**config.mk**
```make
export PLATFORM = asap7
export DESIGN_NAME = hazard_ctrl_unit_flat
export DESIGN_NICKNAME = d
export VERILOG_FILES = /design/src/rtl/hazard_ctrl_unit_if.sv /design/src/rtl/hazard_ctrl_unit.sv /design/src/flat_wrapper.sv
export SDC_FILE = /design/constraint.sdc
export NUM_CORES = 1
export LEC_CHECK = 0
export ABC_AREA = 0
export BUFFER_PORTS_ARGS = -buffer_cell BUFx2_ASAP7_75t_R
export CORE_MARGIN = 0.5
export CORE_UTILIZATION = 51
export CORNER = TC
export DETAILED_ROUTE_END_ITERATION = 8
export PLACE_DENSITY = 0.88
export SYNTH_ARGS = -nofsm -noshare
export SYNTH_HDL_FRONTEND = slang
export SYNTH_SLANG_ARGS = --single-unit
export TNS_END_PERCENT = 10
```
**constraint.sdc**
```tcl
# times in ps, capacitances in fF
create_clock -name clk -period 829 [get_ports clk]
set_clock_uncertainty 10 [all_clocks]
set_input_delay 165.8 -clock clk [delete_from_list [all_inputs] [get_ports clk]]
set_output_delay 165.8 -clock clk [all_outputs]
set_load 2 [all_outputs]
```
**src/rtl/hazard_ctrl_unit_if.sv**
```systemverilog
// hazard_ctrl_unit_if: ID-stage hazard request bundle and interlock responses.
// The master drives the ID/EX/halt requests; the slave (interlock unit) returns pipeline controls.
interface hazard_ctrl_unit_if #(
    parameter int REG_ADDR_W = 5,
    parameter int SEL_W = 3,
    parameter int CNT_W = 32
);
    logic [REG_ADDR_W-1:0] i_rs_addr, i_rt_addr, i_dst_addr;
    logic i_rs_used, i_rt_used, i_reg_write, i_mem_read, i_taken, i_halt_req, i_resume;
    logic o_pc_write, o_bubble_id_ex, o_flush_if_id, o_flush_id_ex, o_halted;
    logic [SEL_W-1:0] o_fwd_a, o_fwd_b;
    logic [CNT_W-1:0] o_stall_cnt, o_flush_cnt;
    modport master (
        output i_rs_addr, i_rs_used, i_rt_addr, i_rt_used, i_dst_addr, i_reg_write,
               i_mem_read, i_taken, i_halt_req, i_resume,
        input  o_pc_write, o_bubble_id_ex, o_flush_if_id, o_flush_id_ex, o_fwd_a, o_fwd_b,
               o_halted, o_stall_cnt, o_flush_cnt
    );
    modport slave (
        input  i_rs_addr, i_rs_used, i_rt_addr, i_rt_used, i_dst_addr, i_reg_write,
               i_mem_read, i_taken, i_halt_req, i_resume,
        output o_pc_write, o_bubble_id_ex, o_flush_if_id, o_flush_id_ex, o_fwd_a, o_fwd_b,
               o_halted, o_stall_cnt, o_flush_cnt
    );
endinterface

```
**src/rtl/hazard_ctrl_unit.sv**
```systemverilog
// hazard_ctrl_unit: MIPS interlock - load-use stall, branch flush, forward select, drain/halt.
// Saturating stall/flush counters exist only when HAZARD_PERF_CNT_EN is defined.
module hazard_ctrl_unit #(
    parameter int REG_ADDR_W = 5,
    parameter int DEPTH = 3,
    parameter int LOAD_AVAIL = 2,
    parameter int SEL_W = 3,
    parameter int CNT_W = 32
) (
    input logic clk,
    input logic rst,
    hazard_ctrl_unit_if.slave bus
);
    typedef enum logic [1:0] {RUN, DRAIN, HALTED} state_t;
    localparam int DCW = $clog2(DEPTH + 1);
    state_t state_q, state_d;
    logic [DCW-1:0] drain_q, drain_d;
    logic [DEPTH:1] valid_q, valid_d, load_q, load_d;
    logic [DEPTH:1][REG_ADDR_W-1:0] dst_q, dst_d;
    logic [SEL_W-1:0] fwd_a, fwd_b;
    logic ld_a, ld_b, stall;
    logic pc_write, bubble, flush_if_id, flush_id_ex, halted;
    // Scan oldest to youngest so the youngest match wins; r0 never matches.
    always_comb begin
        fwd_a = '0;
        fwd_b = '0;
        ld_a = 1'b0;
        ld_b = 1'b0;
        for (int k = DEPTH; k >= 1; k--) begin
            if (bus.i_rs_used && bus.i_rs_addr != '0 && valid_q[k] && dst_q[k] == bus.i_rs_addr) begin
                fwd_a = SEL_W'(k);
                ld_a = load_q[k] && k < LOAD_AVAIL;
            end
            if (bus.i_rt_used && bus.i_rt_addr != '0 && valid_q[k] && dst_q[k] == bus.i_rt_addr) begin
                fwd_b = SEL_W'(k);
                ld_b = load_q[k] && k < LOAD_AVAIL;
            end
        end
    end
    assign stall = ld_a || ld_b;
    always_comb begin
        state_d = state_q;
        drain_d = drain_q;
        pc_write = 1'b1;
        bubble = 1'b0;
        flush_if_id = 1'b0;
        flush_id_ex = 1'b0;
        halted = 1'b0;
        case (state_q)
            RUN: begin
                flush_if_id = bus.i_taken;
                flush_id_ex = bus.i_taken;
                bubble = stall && !bus.i_taken;
                pc_write = !bubble;
                if (bus.i_halt_req) begin
                    state_d = DRAIN;
                    drain_d = DCW'(DEPTH);
                end
            end
            DRAIN: begin
                pc_write = 1'b0;
                flush_if_id = 1'b1;
                bubble = 1'b1;
                drain_d = drain_q - DCW'(1);
                if (drain_q <= DCW'(1)) state_d = HALTED;
            end
            HALTED: begin
                pc_write = 1'b0;
                halted = 1'b1;
                if (bus.i_resume) state_d = RUN;
            end
            default: state_d = RUN;
        endcase
    end
    // A taken branch kills both wrong-path slots: the ID instruction and the one leaving EX.
    always_comb begin
        valid_d = {valid_q[DEPTH-1:1], bus.i_reg_write && !bubble && !flush_id_ex};
        load_d = {load_q[DEPTH-1:1], bus.i_mem_read};
        dst_d = {dst_q[DEPTH-1:1], bus.i_dst_addr};
        valid_d[2] = valid_d[2] && !flush_id_ex;
        if (halted) valid_d = '0;
    end
    always_ff @(posedge clk or negedge rst) begin
        if (!rst) begin
            state_q <= RUN;
            drain_q <= '0;
            valid_q <= '0;
            load_q <= '0;
            dst_q <= '0;
        end else begin
            state_q <= state_d;
            drain_q <= drain_d;
            valid_q <= valid_d;
            load_q <= load_d;
            dst_q <= dst_d;
        end
    end
`ifdef HAZARD_PERF_CNT_EN
    logic [CNT_W-1:0] stall_cnt_q, stall_cnt_d, flush_cnt_q, flush_cnt_d;
    always_comb begin
        stall_cnt_d = stall_cnt_q + CNT_W'(state_q == RUN && bubble && stall_cnt_q != '1);
        flush_cnt_d = flush_cnt_q + CNT_W'(state_q == RUN && bus.i_taken && flush_cnt_q != '1);
    end
    always_ff @(posedge clk or negedge rst) begin
        if (!rst) begin
            stall_cnt_q <= '0;
            flush_cnt_q <= '0;
        end else begin
            stall_cnt_q <= stall_cnt_d;
            flush_cnt_q <= flush_cnt_d;
        end
    end
    assign bus.o_stall_cnt = stall_cnt_q;
    assign bus.o_flush_cnt = flush_cnt_q;
`else
    assign bus.o_stall_cnt = '0;
    assign bus.o_flush_cnt = '0;
`endif
    assign bus.o_pc_write = pc_write;
    assign bus.o_bubble_id_ex = bubble;
    assign bus.o_flush_if_id = flush_if_id;
    assign bus.o_flush_id_ex = flush_id_ex;
    assign bus.o_halted = halted;
    assign bus.o_fwd_a = fwd_a;
    assign bus.o_fwd_b = fwd_b;
endmodule

```
**src/flat_wrapper.sv**
```systemverilog
// flat-port wrapper written by rule: the top's interface ports become plain ports
module hazard_ctrl_unit_flat 
#(
    parameter int REG_ADDR_W = 5,
    parameter int DEPTH = 3,
    parameter int LOAD_AVAIL = 2,
    parameter int SEL_W = 3,
    parameter int CNT_W = 32
)
  (clk, rst, bus_i_rs_addr, bus_i_rs_used, bus_i_rt_addr, bus_i_rt_used, bus_i_dst_addr, bus_i_reg_write, bus_i_mem_read, bus_i_taken, bus_i_halt_req, bus_i_resume, bus_o_pc_write, bus_o_bubble_id_ex, bus_o_flush_if_id, bus_o_flush_id_ex, bus_o_fwd_a, bus_o_fwd_b, bus_o_halted, bus_o_stall_cnt, bus_o_flush_cnt);
  hazard_ctrl_unit_if #(.REG_ADDR_W(REG_ADDR_W), .SEL_W(SEL_W), .CNT_W(CNT_W)) bus_i ();
  input logic clk;
  input logic rst;
  input wire logic [$bits(bus_i.i_rs_addr)-1:0] bus_i_rs_addr;
  input wire logic [$bits(bus_i.i_rs_used)-1:0] bus_i_rs_used;
  input wire logic [$bits(bus_i.i_rt_addr)-1:0] bus_i_rt_addr;
  input wire logic [$bits(bus_i.i_rt_used)-1:0] bus_i_rt_used;
  input wire logic [$bits(bus_i.i_dst_addr)-1:0] bus_i_dst_addr;
  input wire logic [$bits(bus_i.i_reg_write)-1:0] bus_i_reg_write;
  input wire logic [$bits(bus_i.i_mem_read)-1:0] bus_i_mem_read;
  input wire logic [$bits(bus_i.i_taken)-1:0] bus_i_taken;
  input wire logic [$bits(bus_i.i_halt_req)-1:0] bus_i_halt_req;
  input wire logic [$bits(bus_i.i_resume)-1:0] bus_i_resume;
  output wire logic [$bits(bus_i.o_pc_write)-1:0] bus_o_pc_write;
  output wire logic [$bits(bus_i.o_bubble_id_ex)-1:0] bus_o_bubble_id_ex;
  output wire logic [$bits(bus_i.o_flush_if_id)-1:0] bus_o_flush_if_id;
  output wire logic [$bits(bus_i.o_flush_id_ex)-1:0] bus_o_flush_id_ex;
  output wire logic [$bits(bus_i.o_fwd_a)-1:0] bus_o_fwd_a;
  output wire logic [$bits(bus_i.o_fwd_b)-1:0] bus_o_fwd_b;
  output wire logic [$bits(bus_i.o_halted)-1:0] bus_o_halted;
  output wire logic [$bits(bus_i.o_stall_cnt)-1:0] bus_o_stall_cnt;
  output wire logic [$bits(bus_i.o_flush_cnt)-1:0] bus_o_flush_cnt;
  assign bus_i.i_rs_addr = bus_i_rs_addr;
  assign bus_i.i_rs_used = bus_i_rs_used;
  assign bus_i.i_rt_addr = bus_i_rt_addr;
  assign bus_i.i_rt_used = bus_i_rt_used;
  assign bus_i.i_dst_addr = bus_i_dst_addr;
  assign bus_i.i_reg_write = bus_i_reg_write;
  assign bus_i.i_mem_read = bus_i_mem_read;
  assign bus_i.i_taken = bus_i_taken;
  assign bus_i.i_halt_req = bus_i_halt_req;
  assign bus_i.i_resume = bus_i_resume;
  assign bus_o_pc_write = bus_i.o_pc_write;
  assign bus_o_bubble_id_ex = bus_i.o_bubble_id_ex;
  assign bus_o_flush_if_id = bus_i.o_flush_if_id;
  assign bus_o_flush_id_ex = bus_i.o_flush_id_ex;
  assign bus_o_fwd_a = bus_i.o_fwd_a;
  assign bus_o_fwd_b = bus_i.o_fwd_b;
  assign bus_o_halted = bus_i.o_halted;
  assign bus_o_stall_cnt = bus_i.o_stall_cnt;
  assign bus_o_flush_cnt = bus_i.o_flush_cnt;
  hazard_ctrl_unit #(.REG_ADDR_W(REG_ADDR_W), .DEPTH(DEPTH), .LOAD_AVAIL(LOAD_AVAIL), .SEL_W(SEL_W), .CNT_W(CNT_W)) u_core (.clk(clk), .rst(rst), .bus(bus_i));
endmodule
```
## After elaboration in Yosys (flattened, before gate mapping)

Cells that the tools add are included.

- Reductions and logical operators: 30
- Magnitude comparators: 1
- Add/sub/neg operators: 1
- Mux-type cells: 20
- Equal/unequal tests: 11

Operators by type and width:

| kind | number |
|---|---|
| == test 5 bit | 6 |
| logical AND 1 bit | 18 |
| two-way mux 3 bit | 5 |
| two-way mux 2 bit | 6 |
| nonzero test 5 bit | 2 |
| case mux 1 bit (2 select lines) | 3 |
| case mux 2 bit (3 select lines) | 1 |
| zero test 1 bit | 4 |
| two-way mux 1 bit | 4 |
| != test 2 bit, second input constant | 2 |
| case mux 2 bit (2 select lines) | 1 |
| AND reduction 3 bit | 1 |
| == test 2 x 1 -> 1 bit, second input constant | 1 |
| == test 2 bit, second input constant | 1 |
| <= comparator 2 x 1 -> 1 bit, second input constant | 1 |
| zero test 2 bit | 1 |
| != test 2 x 1 -> 1 bit, second input constant | 1 |
| AND reduction 2 bit | 1 |
| nonzero test 2 bit | 1 |
| OR reduction 2 bit | 1 |
| subtractor 2 x 1 -> 2 bit, second input constant | 1 |
| logical OR 1 bit | 1 |

- Bits in registers: 23
- Output and inout bits: 75

## Logic depth before layout (Yosys ltp)

- Depth after elaboration: 12
- Mapped depth: 5

## Worst setup path after synthesis

No wires, ideal clock.

- Path type: input-to-output
- Start point: in bus_i_rt_addr[2]
- End point: out bus_o_pc_write
- Path buffers: 0
- Arrival time: 325.5 ps
- Setup slack: 327.7 ps
- Stages: 5
- Path through: XNOR2x2 -> OR4x1 -> OR4x1 -> AO21x2 -> AND2x4

- Word-level cells in the longest chain between the ends: 9

RTL lines:

| element | RTL line | source |
|---|---|---|
| start: declaration | flat_wrapper.sv:16 | `input wire logic [$bits(bus_i.i_rt_addr)-1:0] bus_i_rt_addr;` |
| nonzero test 5 bit | hazard_ctrl_unit.sv:34 | `if (bus.i_rt_used && bus.i_rt_addr != '0 && valid_q[k] && dst_q[k] == bus.i_rt_addr) begin` |
| logical AND 1 bit (2 in a row) | hazard_ctrl_unit.sv:34 |  |
| logical AND 1 bit (*) | hazard_ctrl_unit.sv:34 |  |
| two-way mux 1 bit (*) | hazard_ctrl_unit.sv:34 |  |
| logical OR 1 bit (*) | hazard_ctrl_unit.sv:40 | `assign stall = ld_a \|\| ld_b;` |
| logical AND 1 bit (*) | hazard_ctrl_unit.sv:53 | `bubble = stall && !bus.i_taken;` |
| zero test 1 bit (*) | hazard_ctrl_unit.sv:54 | `pc_write = !bubble;` |
| case mux 1 bit (2 select lines) (*) | hazard_ctrl_unit.sv:49 | `case (state_q)` |
| end: declaration | flat_wrapper.sv:24 | `output wire logic [$bits(bus_i.o_pc_write)-1:0] bus_o_pc_write;` |

Every way passes the cells marked *; elsewhere a longest branch is shown, timed or not.

## Final worst setup path

- Start point: in bus_i_rt_addr[1]
- End point: out bus_o_pc_write

The elaborated chain is that of the path after synthesis.

==> out/qor.csv <==
stage;metric;value;unit
setup_path;largest fanout on the critical path;4;
die;die outline width;7.89;µm
global_routing;largest net degree at the start of global routing;24;
routing;remaining antenna violation count;0;
setup_path;worst reg-to-reg path cell count;5;
clock_network;TritonCTS clock tree;done;
pwr;power density over the cells;4120;nW/µm²
pwr;Internal;0.0000692;W
cells_and_area;fin util;0.596;
sta;fin crit share;0.671;
pwr;switching pwr;0.0000434;W
sta;worst-case hold slack;47.8;ps
sta;final critical delay including setup and external delays;556;ps
logic_synthesis;top cells by area, synth;DFFASRHQNx1_ASAP7_75t_R, BUFx2_ASAP7_75t_R, XNOR2x2_ASAP7_75t_R;
sta;setup TNS;0;ps
clock_network;CTS Hold Bufs;0;
clock_network;sink count of the clock tree;23;
sta;Hold Fails Final Rpt;0;
logic_synthesis;count of state elements after synthesis;23;
die;Die Outline Area;62.3;µm²
global_routing;residual overflow from global routing;0;
cells_and_area;share of final-layout standard cells stronger than drive strength 1;0.303;
pwr;static power due to leakage;15.3;nW
logic_synthesis;number of distinct library cells after synthesis;24;
routing;count of vias placed by the detailed router;1476;
pwr;combinational share of power;0.444;
setup_path;element type at the critical path end;primary output;
routing;routed length per instance;1.31;µm
cells_and_area;area growth from synthesis to final layout;12.9;%
place;number of buffer cells added on primary ports;32;
global_routing;overall track demand over capacity in global routing;0.0794;
clock_network;clock input transition at the sequential cells of the worst setup and hold paths;40;ps
flow_run;maxcap violations;0;
clock_network;Clk Tree Root Cell;BUFx2_ASAP7_75t_R;
clock_network;largest buffer count on any clock path;2;
setup_path;crit path launch type;input pin;
pwr;switching fraction of total power;0.385;
clock_network;depth of the CTS H-tree;1;
routing;via/cell ratio;5.02;
die;core area;45.9;µm²
sta;Setup-failing EPs final;0;
clock_network;cts repair resizes;0;
pwr;fraction of power consumed by sequential logic;0.388;
cells_and_area;fill count;277;
worst_hold_path;kind of path behind the tightest hold check;register to register;
place;total placed cells including tap cells;290;
sta;worst-margin pin slew;100;ps
logic_synthesis;average cell area after synthesis;0.129;µm²
die;effective utilization at floorplan;0.527;
setup_path;Crit Path Category;input pin to primary output;
sta;Max-slew headroom;0.687;
routing;initial DRC count;25;
global_routing;vias in the first global route;1469;
place;global placement routability congestion;0.512;
sta;total count of max-transition violations in the final report;0;
logic_synthesis;Syn Std Cell Area;24.2;µm²
cells_and_area;number of diodes added for antenna fixing;0;
sta;achievable frequency;1800;MHz
logic_synthesis;cell count after synthesis;188;
clock_network;cts bufs inserted;3;
cells_and_area;area of combinational cells with multiple inputs;9.74;µm²
routing;Routed WL;384;µm
routing;length of the first detailed-routing pass in iterations;2;
die;number of cell rows;25;
sta;RSZ-0062 raised after global routing;false;
run_status;run status;completed;
setup_path;Data required, critical path;653;ps
cells_and_area;NumNets Final;269;
logic_synthesis;top-area cell type share of the netlist area;0.360;
clock_network;number of post-CTS setup repair buffers;0;
routing;DRC violations left;0;
place;post-DP HPWL;334;µm
clock_network;source-to-sink clock delay at the later pin of the worst-skew pair;49;ps
cells_and_area;Non-Filler Instances;294;
pwr;clock network fraction of design power;0.168;
cells_and_area;Storage cell area;8.72;µm²
global_routing;global-route wire length before repair;593;µm
die;I/O pin total;99;
setup_path;arrival time at the worst endpoint;381;ps
logic_synthesis;warnings from Yosys;1;
die;height of the die;7.89;µm
worst_hold_path;hold-critical path depth;1;
logic_synthesis;cell type with the largest total area after synthesis;DFFASRHQNx1_ASAP7_75t_R;
logic_synthesis;proportion of synthesized chip area in sequential cells;0.360;
pwr;worst voltage drop across the vdd grid;988;µV
==> power by group through the flow <==
stage                     registers [W]  clock network [W]  logic (W)
final                         0.0000437          0.0000189  0.0000500
after global routing          0.0000443          0.0000201  0.0000524
after CTS                     0.0000438          0.0000190  0.0000501
after detailed placement      0.0000447                  0  0.0000500
after global placement        0.0000444                  0  0.0000493
after floorplan               0.0000419                  0  0.0000468
==> path summary, 6_finish.rpt <==
path / start / endpoint / slack [ps]
hold reg to reg: u_core.dst_d[10] / u_core.dst_q[10] / 48
hold / removal: u_core.dst_d[10] / u_core.dst_q[10] / 48
min in group asynchronous: rst / u_core.state_q[0] / 112
setup / recovery: bus_i_rt_addr[1] / bus_o_pc_write / 273
max in group asynchronous: rst / u_core.dst_q[14] / 669
setup reg to reg: u_core.dst_d[6] / u_core.valid_q[1] / 565
==> worst max-delay path, stage by stage <==
cell,delay (ps)
BUFx2_ASAP7_75t_R,21
XNOR2x2_ASAP7_75t_R,37
OR4x1_ASAP7_75t_R,37
OR4x1_ASAP7_75t_R,43
AO21x2_ASAP7_75t_R,33
AND2x4_ASAP7_75t_R,21
BUFx2_ASAP7_75t_R,20
==> layout make-up <==
| cell class | count | share of cell area |
|---|---|---|
| Clock buffer | 4 | 0.0155 |
| Inverter | 18 | 0.0288 |
| Multi-Input combinational cell | 78 | 0.356 |
| Sequential cell | 23 | 0.319 |
| Tap cell | 50 | 0.0533 |
| Tie cell | 89 | 0.142 |
| Timing Repair Buffer | 32 | 0.0853 |
==> per-stage QoR <==
stage,power (W),worst slack [ps],area [µm²]
floorplan,0.0000887,328,28.0
global placement,0.0000937,278,26.9
detailed placement,0.0000947,273,26.9
CTS,0.000113,273,27.4
global route,0.000117,269,27.4
finish,0.000113,273,27.4
==> cell usage after synthesis, drive strengths merged <==
cell,n
OR4,8
BUF,67
AOI22,1
NAND2,8
OR3,6
AND2,2
OA21,3
OAI21,1
NOR2,3
TIEHI,1
OR5,3
AOI21,3
DFFASRHQN,23
AO21,5
TIELO,1
AND4,1
INV,18
AND3,2
NOR3,2
XOR2,2
XNOR2,28
==> per-layer routing <==
layer,share of wire,vias up,track usage,wire length [µm]
M1,-,550,-,-
M2,0.32,735,0.158,123
M3,0.47,136,0.162,179
M4,0.12,55,0.0210,47
M5,0.086,0,0.0471,33
M6,0,0,0,0
M7,0,-,0,0
==> flip-flops by register name (all words and copies together) (netlist names) <==
name,flops
u_core.load_q,1
u_core.dst_q,5
u_core.drain_q,2
u_core.state_q,2
u_core.valid_q,3
u_core.dst_d,10
==> cells in the final DEF, fill, tap and decap left out <==
master | netlist | layout
AND4x2_ASAP7_75t_R | 1 | 1
BUFx10_ASAP7_75t_R | 0 | 1
DFFASRHQNx1_ASAP7_75t_R | 23 | 23
NAND2x2_ASAP7_75t_R | 1 | 1
AND2x2_ASAP7_75t_R | 1 | 1
OAI21x1_ASAP7_75t_R | 1 | 1
AO21x2_ASAP7_75t_R | 1 | 1
OR4x1_ASAP7_75t_R | 8 | 8
NOR2x1_ASAP7_75t_R | 3 | 3
TIELOx1_ASAP7_75t_R | 1 | 66
NOR3x1_ASAP7_75t_R | 2 | 2
OA21x2_ASAP7_75t_R | 3 | 3
NAND2x1_ASAP7_75t_R | 7 | 7
AOI22x1_ASAP7_75t_R | 1 | 1
XOR2x2_ASAP7_75t_R | 2 | 2
AOI21x1_ASAP7_75t_R | 3 | 3
AO21x1_ASAP7_75t_R | 4 | 4
XNOR2x2_ASAP7_75t_R | 28 | 28
AND2x4_ASAP7_75t_R | 1 | 1
OR3x1_ASAP7_75t_R | 6 | 6
AND3x1_ASAP7_75t_R | 2 | 2
OR5x1_ASAP7_75t_R | 3 | 3
TIEHIx1_ASAP7_75t_R | 1 | 23
BUFx2_ASAP7_75t_R | 67 | 35
INVx1_ASAP7_75t_R | 18 | 18
==> cells by family after synthesis <==
logic type | share of synthesized area
AND/OR/NAND/NOR | 0.147
XOR/XNOR | 0.199
flip-flops | 0.360
buffers and inverters | 0.234
AO/OA/AOI/OAI | 0.0566
other | 0.00361
Power figures use the tool's default switching activity.
